==> src/rtl/serial_word_feeder_pkg.sv <==
// serial_word_feeder_pkg
//   Shared definitions for the serial word feeder: FSM state encoding and the
//   default tap-address width of the downstream dynamic shift register.
//   The encodings are fixed (IDLE=0, SHIFT=1, PAR=2) so other shift-register
//   blocks can decode the same state values.
package serial_word_feeder_pkg;

    typedef enum logic [1:0] {
        ST_IDLE  = 2'd0,
        ST_SHIFT = 2'd1,
        ST_PAR   = 2'd2
    } state_t;

    // Downstream register has 16 taps.
    localparam int TAP_W_DEF = 4;

endpackage

==> src/rtl/serial_bit_counter.sv <==
// serial_bit_counter
//   Bit-position counter for the serialiser. Cleared on load, advanced on inc,
//   and flags the last data bit (count == WIDTH-1).
// Ports:
//   clk   in  rising-edge clock
//   rst_n in  asynchronous active-low reset
//   load  in  clear count to 0 (a new word is being captured)
//   inc   in  advance count by one
//   last  out count is at WIDTH-1
module serial_bit_counter #(
    parameter int WIDTH = 8,
    parameter int CNT_W = 3
) (
    input  logic clk,
    input  logic rst_n,
    input  logic load,
    input  logic inc,
    output logic last
);

    logic [CNT_W-1:0] cnt;

    // The FSM only asserts inc while last is low, so cnt never passes WIDTH-1.
    always_ff @(posedge clk or negedge rst_n) begin
        if (!rst_n) begin
            cnt <= '0;
        end else if (load) begin
            cnt <= '0;
        end else if (inc) begin
            cnt <= cnt + 1'b1;
        end
    end

    assign last = (cnt == CNT_W'(WIDTH - 1));

endmodule

==> src/rtl/serial_word_feeder.sv <==
// serial_word_feeder
//   Accepts parallel words on a valid/ready handshake and serialises them
//   MSB-first onto sout with a shift strobe sout_ce, feeding the D/CE inputs of
//   a dynamic shift register. The tap address captured with each word drives
//   the register's A input and holds until the next accepted word.
//   Optional trailing even-parity bit: define SERIAL_WORD_FEEDER_PARITY_EN.
// Ports:
//   clk       in  rising-edge clock
//   rst_n     in  asynchronous active-low reset
//   din       in  parallel word
//   din_valid in  din / tap_sel valid
//   din_ready out word accepted this cycle when din_valid is high
//   tap_sel   in  tap address captured with the word
//   sout      out serial data (0 whenever sout_ce is low)
//   sout_ce   out shift strobe
//   tap_a     out latched tap address
//   busy      out a word or its parity bit is being emitted
//   done      out final bit of a word is on sout
module serial_word_feeder
    import serial_word_feeder_pkg::*;
#(
    parameter int WIDTH = 8,
    parameter int TAP_W = TAP_W_DEF
) (
    input  logic             clk,
    input  logic             rst_n,
    input  logic [WIDTH-1:0] din,
    input  logic             din_valid,
    output logic             din_ready,
    input  logic [TAP_W-1:0] tap_sel,
    output logic             sout,
    output logic             sout_ce,
    output logic [TAP_W-1:0] tap_a,
    output logic             busy,
    output logic             done
);

    localparam int CNT_W = $clog2(WIDTH);

    state_t           state, state_nxt;
    logic [WIDTH-1:0] sreg;
    logic             xfer;
    logic             last;
    logic             load;
    logic             inc;
`ifdef SERIAL_WORD_FEEDER_PARITY_EN
    logic             parity;
`endif

    assign xfer = din_valid & din_ready;

    serial_bit_counter #(
        .WIDTH (WIDTH),
        .CNT_W (CNT_W)
    ) u_cnt (
        .clk   (clk),
        .rst_n (rst_n),
        .load  (load),
        .inc   (inc),
        .last  (last)
    );

    // State register
    always_ff @(posedge clk or negedge rst_n) begin
        if (!rst_n) begin
            state <= ST_IDLE;
        end else begin
            state <= state_nxt;
        end
    end

    // Next state and counter control
    always_comb begin
        state_nxt = state;
        load      = 1'b0;
        inc       = 1'b0;
        case (state)
            ST_IDLE: begin
                if (xfer) begin
                    load      = 1'b1;
                    state_nxt = ST_SHIFT;
                end
            end
            ST_SHIFT: begin
                if (!last) begin
                    inc = 1'b1;
                end else begin
`ifdef SERIAL_WORD_FEEDER_PARITY_EN
                    state_nxt = ST_PAR;
`else
                    // Reload on the last bit so words stream with no gap.
                    if (xfer) begin
                        load = 1'b1;
                    end else begin
                        state_nxt = ST_IDLE;
                    end
`endif
                end
            end
`ifdef SERIAL_WORD_FEEDER_PARITY_EN
            ST_PAR: begin
                if (xfer) begin
                    load      = 1'b1;
                    state_nxt = ST_SHIFT;
                end else begin
                    state_nxt = ST_IDLE;
                end
            end
`endif
            default: state_nxt = ST_IDLE;
        endcase
    end

    // Datapath: shift register, tap address and parity capture
    always_ff @(posedge clk or negedge rst_n) begin
        if (!rst_n) begin
            sreg  <= '0;
            tap_a <= '0;
        end else if (load) begin
            sreg  <= din;
            tap_a <= tap_sel;
        end else if (state == ST_SHIFT) begin
            sreg  <= {sreg[WIDTH-2:0], 1'b0};
        end
    end

`ifdef SERIAL_WORD_FEEDER_PARITY_EN
    // XOR of the word is the even-parity bit.
    always_ff @(posedge clk or negedge rst_n) begin
        if (!rst_n) begin
            parity <= 1'b0;
        end else if (load) begin
            parity <= ^din;
        end
    end
`endif

    // Output decode: everything derives from registered state only.
    always_comb begin
        din_ready = 1'b0;
        sout      = 1'b0;
        sout_ce   = 1'b0;
        busy      = 1'b0;
        done      = 1'b0;
        case (state)
            ST_IDLE: begin
                din_ready = 1'b1;
            end
            ST_SHIFT: begin
                sout    = sreg[WIDTH-1];
                sout_ce = 1'b1;
                busy    = 1'b1;
`ifndef SERIAL_WORD_FEEDER_PARITY_EN
                din_ready = last;
                done      = last;
`endif
            end
`ifdef SERIAL_WORD_FEEDER_PARITY_EN
            ST_PAR: begin
                sout      = parity;
                sout_ce   = 1'b1;
                busy      = 1'b1;
                din_ready = 1'b1;
                done      = 1'b1;
            end
`endif
            default: ;
        endcase
    end

endmodule
==> config.mk <==
export PLATFORM = asap7
export DESIGN_NAME = serial_word_feeder
export DESIGN_NICKNAME = d
export VERILOG_FILES = /design/src/rtl/serial_word_feeder_pkg.sv /design/src/rtl/serial_bit_counter.sv /design/src/rtl/serial_word_feeder.sv
export SDC_FILE = /design/constraint.sdc
export NUM_CORES = 1
export LEC_CHECK = 0
export ABC_AREA = 1
export BUFFER_PORTS_ARGS = -buffer_cell BUFx4_ASAP7_75t_R
export CORE_AREA = 3 3 8.7 10.2
export CORNER = TC
export DETAILED_ROUTE_END_ITERATION = 7
export DIE_AREA = 0 0 11.7 13.2
export GPL_TIMING_DRIVEN = 1
export PLACE_DENSITY = 0.55
export SLEW_MARGIN = 20
export SYNTH_ARGS = -nofsm -noshare
export SYNTH_HDL_FRONTEND = slang
export SYNTH_SLANG_ARGS = --single-unit
==> constraint.sdc <==
# times in ps, capacitances in fF
create_clock -name clk -period 210 [get_ports clk]
set_input_delay 42 -clock clk [delete_from_list [all_inputs] [get_ports clk]]
set_output_delay 42 -clock clk [all_outputs]
set_load 1 [all_outputs]
==> flow_summary.toml, run 1 <==
[layout]
area_growth_syn_to_layout_pct = 50.4
num_antenna_cells = 0
drive_gt1_share_pct = 35.8
nNetsFinal = 167
layout_commonest_cell = "BUFx4"
final_cell_mix = "BUFx4, DFFASRHQNx1, TIEHIx1"

[yosys]
synth_cell_type_count = 17
ys_seq_elements = 16
yosys.area.top_type_share_pct = 45.7
synth_area_um2 = 13.3
synthTopCellsByArea = "DFFASRHQNx1, OAI21x1, NAND2x1, AOI21x1, NOR2x1"
avgSynthCellArea_um2 = 0.137
yosysTopAreaCell = "DFFASRHQNx1"
seq_area_frac_synth_pct = 45.7
yosysWarningCount = 1
synth_cells = 97

[routing]
first_iter_violations = 10
m4WireLength_um = 55
drcViolationCount = 0
ant_nets = 0
viasPerCell = 4.89
wl_m2_um = 101
drt_wl_total_um = 311
wl_per_cell_um = 1.55
dr.pass1.iters = 2
vias = 982
wl_m3_um = 137

[cts]
h-tree-depth = 1
clkTransAtPathRegs_ps = 31
cts_buffer_depth = 2
clk_latency_ps = 45
cts-root-buf = "BUFx2"
cts_tree = "done"
cts_inserted_buffers = 3
clock_sinks = 16

[power_and_ir_drop]
p_comb_share_pct = 57.8
p_total_w = 0.000561
p_leak_nw = 15.6
power_frac_clock_pct = 10.9
seqPwrFrac_pct = 31.2
p_int_w = 0.000340
p_switching_w = 0.000221
p_sw_share_pct = 39.4
p_per_area_nw_per_um2 = 28100
max-vdd-ir-drop_v = 0.0101

[timing]
timing.fmax_ghz = 4.18
fin_crit_ps = 239
period_share_pct = 114
setup_tns_ps = -238
setup_violations = 17
fin_skew_ps = 3.76
tightest_slew_ps = 42.7
slew_viol_final = 0
worst_slack_ps = -29.3
rsz0062_at_grt = "true"
slew_headroom_pct = 86.7
hold_viol_final = 0

[setup_path]
critPathMaxFanout = 3
critPathKind = "flip-flop to output port"
slowest_stage = "DFFASRHQNx1"
r2r_slack_ps = -15
cp_cell_sequence = "NOR2x2 -> NAND2x2 -> NOR2x1 -> BUFx4f"
path_delay_family = "flip-flops"
critPathBufInv = 1
setup.worst_path.end_class = "output port"
slowest_delay_ps = 72
critPathLaunchType = "flip-flop"
crit_required_ps = 168
worst-endpoint-arrival_ps = 197

[place]
io_buffers = 23
hpwl_um = 240
gp_congestion = 0.476

[grt]
track_usage_pct = 2.43
grt.overflow.total = 0
grt_pass1_wl_um = 475
grt_max_degree = 17
grt_pass1_vias = 950

[floorplanning]
start_util_pct = 34.7
core_um2 = 38.3
die-area_um2 = 154
dieHeight_um = 13.2
ios = 24
num_rows = 25
die_w_um = 11.7

[run_status]
status = "complete, but fails checks"
violations = "setup timing"

[flow_run]
maxCapViolations = 0

[hold_path]
hold_path.class = "input port to asynchronous set/reset pin"
## final cells by class
type	instances	area (um2)
well taps	50	1.46
fillers	218	18.3
multi-input cells	61	6.40
flip-flops and latches	16	6.07
repair buffers	39	4.27
tie cells	16	0.700
clock buffers	4	0.394
inverters	15	0.671
## routing by layer
layer,vias up,share of wire [%],global-route usage (%)
M1,394,-,-
M2,530,32,4.34
M3,47,44,4.08
M4,11,18,2.53
M5,0,5.1,1.19
M6,0,0,0
M7,-,0,0
## path summary, 6_finish.rpt
check	depth (start not counted)	to	startpoint
min in group clk	3	sreg[5]$_DFFE_PN0P_	din[5]
max in group asynchronous	2	u_cnt.cnt[2]$_DFFE_PN0P_	rst_n
setup reg to reg	7	sreg[3]$_DFFE_PN0P_	state[0]$_DFFE_PN0P_
hold / removal	2	sreg[4]$_DFFE_PN0P_	rst_n
setup / recovery	4	done	u_cnt.cnt[1]$_DFFE_PN0P_
hold reg to reg	1	tap_a[3]$_DFFE_PN0P_	tap_a[3]$_DFFE_PN0P_
## through the flow
stage	util, %	setup WS (ps)	instance area, um2	hold WS [ps]	instances
6_report	52.2	-29.3	20.0	10.3	201
5_1_grt	52.2	-39.3	20.0	9.04	201
4_1_cts	49.3	-34.7	18.9	10.6	196
3_5_place_dp	47.2	0.694	18.1	50.7	188
3_3_place_gp	47.2	2.06	18.1	50.4	188
2_1_floorplan	-	-26.0	13.9	20.8	112
## timing repair
action | CTS | global route
resized for setup | 2 | 16
setup buffers | 3 | 5
pin swaps | 2 | 14
hold buffers | 1 | 0
hold endpoints to repair | 16 | 0
endpoints found under the setup margin | 8 | 12
## cell usage after synthesis
master	number
NOR2x2	1
AO21x2	1
TIEHIx1	1
BUFx3	1
NAND2x1	15
OR3x1	1
BUFx6f	1
AND2x2	2
NAND2x2	1
AOI21x1	9
INVx1	14
OAI21x1	13
BUFx2	2
NOR2x1	10
INVx2	1
AND3x1	8
DFFASRHQNx1	16
## power groups by stage
stage,sequential (W),clock (W),combinational [W]
after detailed placement,0.000176,0,0.000268
after CTS,0.000174,0.0000623,0.000282
final,0.000175,0.0000612,0.000324
after global routing,0.000178,0.0000654,0.000344
after global placement,0.000176,0,0.000267
after floorplan,0.000178,0,0.000178
## cell families after synthesis
| family | after synthesis | synth area share [%] |
|---|---|---|
| simple gates | 38 | 25.9 |
| compound gates | 23 | 20.1 |
| buf+inv | 19 | 7.91 |
| flops | 16 | 45.7 |
| other cells | 1 | 0.330 |
## sequential cells by signal, summed over array words and instances, names as in the netlist
name and count:
sreg 8, state 1, u_cnt.cnt 3, tap_a 4
## worst reg2reg max path: stages, from the launching register on
cell and delay [ps]:
DFFASRHQNx1 71, INVx2 22, BUFx6f 24, BUFx6f 18, AOI21x1 19, BUFx6f 27, AOI21x1 14, NAND2x1 14
(Power assumes the default switching activity.)
==> inputs of run 2 (changes only) <==
Settings changed: PLACE_DENSITY 0.55 to 0.58.
==> run 2 against run 1 <==
The run still ends with setup timing unresolved. Via count shrank 1.2%. Setup slack gained 3.1 ps. Worst hold slack gained 1.3 ps. Critical path depth is the same. Flip-flop and latch count is the same. Die area is the same. Largest power group unchanged. Highest routed layer unchanged.
==> flow_summary.toml, run 2 (same netlist as run 1, synthesis figures left out) <==
[routing]
wl_m2_um = 100
wl_m3_um = 144
drcViolationCount = 0
first_iter_violations = 10
drt_wl_total_um = 312
dr.pass1.iters = 3
m4WireLength_um = 50
viasPerCell = 4.85
ant_nets = 0
wl_per_cell_um = 1.56
vias = 970

[timing]
hold_viol_final = 0
setup_violations = 18
worst_slack_ps = -26.2
tightest_slew_ps = 48.9
fin_skew_ps = 3.41
timing.fmax_ghz = 4.23
rsz0062_at_grt = "true"
setup_tns_ps = -247
period_share_pct = 112
fin_crit_ps = 236
slew_viol_final = 0
slew_headroom_pct = 84.7

[setup_path]
cp_cell_sequence = "NOR2x2 -> NAND2x2 -> NAND2x1 -> BUFx4f"
reg2reg_depth = 7
crit_required_ps = 168
critPathMaxFanout = 3
slowest_stage = "DFFASRHQNx1"
setup.worst_path.end_class = "output port"
critPathLaunchType = "flip-flop"
slowest_delay_ps = 75
r2r-start = "u_cnt.cnt[1]$_DFFE_PN0P_"
r2r_slack_ps = -16
critPathKind = "flip-flop to output port"
r2r_end = "sreg[2]$_DFFE_PN0P_"
worst-endpoint-arrival_ps = 194

[cts]
clk_latency_ps = 44
h-tree-depth = 1
clock_sinks = 16
cts_inserted_buffers = 3
cts-root-buf = "BUFx2"
cts_buffer_depth = 2
clkTransAtPathRegs_ps = 28
cts_tree = "done"

[hold_path]
hold_path.class = "input port to asynchronous set/reset pin"

[power_and_ir_drop]
p_per_area_nw_per_um2 = 26900
max-vdd-ir-drop_v = 0.00921
p_leak_nw = 14.8

[layout]
final_cell_mix = "BUFx4, DFFASRHQNx1, TIEHIx1"
area_growth_syn_to_layout_pct = 48.5
nNetsFinal = 167
layout_commonest_cell = "BUFx4"
fin_util_pct = 51.5
top_regs = "sreg x8, tap_a x4, u_cnt.cnt x3"
drive_gt1_share_pct = 36.7
num_antenna_cells = 0
regMostFlops = "sreg"
finalInstanceArea_um2 = 19.7
largest_reg_flops = 8

[grt]
grt.overflow.total = 0
grt_max_degree = 17
track_usage_pct = 2.50
grt_pass1_vias = 964
grt_pass1_wl_um = 485

[floorplanning]
dieHeight_um = 13.2
die-area_um2 = 154
start_util_pct = 34.7
num_rows = 25
ios = 24
core_um2 = 38.3
die_w_um = 11.7

[place]
gp_congestion = 0.475
pre_cts_slack_ps = -1.24
placed_cell_area_um2 = 18.2
hpwl_um = 250
io_buffers = 23

[flow_run]
maxCapViolations = 0

[run_status]
violations = "setup timing"
status = "complete, but fails checks"
[run 2: changes by cell type in the layout (fill, tap and decap cells not counted), sizes merged]
cell  before  now
BUF       43   42
[run 2: per-stage QoR]
stage	hold slack, ps	cells	total power (W)
CTS	12.5	199	0.000528
finish	11.6	200	0.000529
floorplan	20.8	112	0.000355
detailed placement	50.4	189	0.000447
global route	8.25	200	0.000556
global placement	50.5	189	0.000443
[run 2: metal layers]
layer	GRT usage, %	vias to the layer above	share of wire, %
M7	0	-	0
M4	2.43	13	16
M3	4.44	42	46
M2	4.39	522	32
M6	0	0	0
M1	-	393	-
M5	1.14	0	5.4
[run 2: how the worst max path moves through the flow]
stage | from | endpoint | slack, ps | cells after the start
global placement | state[0]$_DFFE_PN0P_ | sreg[7]$_DFFE_PN0P_ | 5 | 5
CTS | u_cnt.cnt[1]$_DFFE_PN0P_ | din_ready | -29 | 4
global route | u_cnt.cnt[1]$_DFFE_PN0P_ | din_ready | -36 | 4
detailed placement | state[0]$_DFFE_PN0P_ | sreg[2]$_DFFE_PN0P_ | -1 | 5
floorplan | u_cnt.cnt[0]$_DFFE_PN0P_ | tap_a[0]$_DFFE_PN0P_ | -26 | 6
finish | u_cnt.cnt[1]$_DFFE_PN0P_ | din_ready | -26 | 4
[run 2: timing repair]
item	4_1_cts	5_1_grt
hold endpoints to repair	16	0
pin swaps	5	6
hold buffers	1	0
gates cloned	0	1
resized for setup	9	6
setup buffers	6	2
endpoints found under the setup margin	9	18
[run 2: critical path, delay by kind of cell, from the launching register on]
family                 cells  cell delay, ps
buffers and inverters      1              21
DFF                        1              75
and+or+nand+nor            3              53
[run 2: power breakdown]
group	internal (W)	leakage (nW)	switching (W)
Clock	0.0000149	0.205	0.0000283
Combinational	0.000156	11.9	0.000155
Sequential	0.000142	2.70	0.0000327
[run 2: cell type report]
class	count	area (um2)
Tie cell	16	0.700
Timing Repair Buffer	39	4.07
Sequential cell	16	6.07
Tap cell	50	1.46
Clock buffer	3	0.219
Multi-Input combinational cell	61	6.52
Fill cell	213	18.6
Inverter	15	0.671
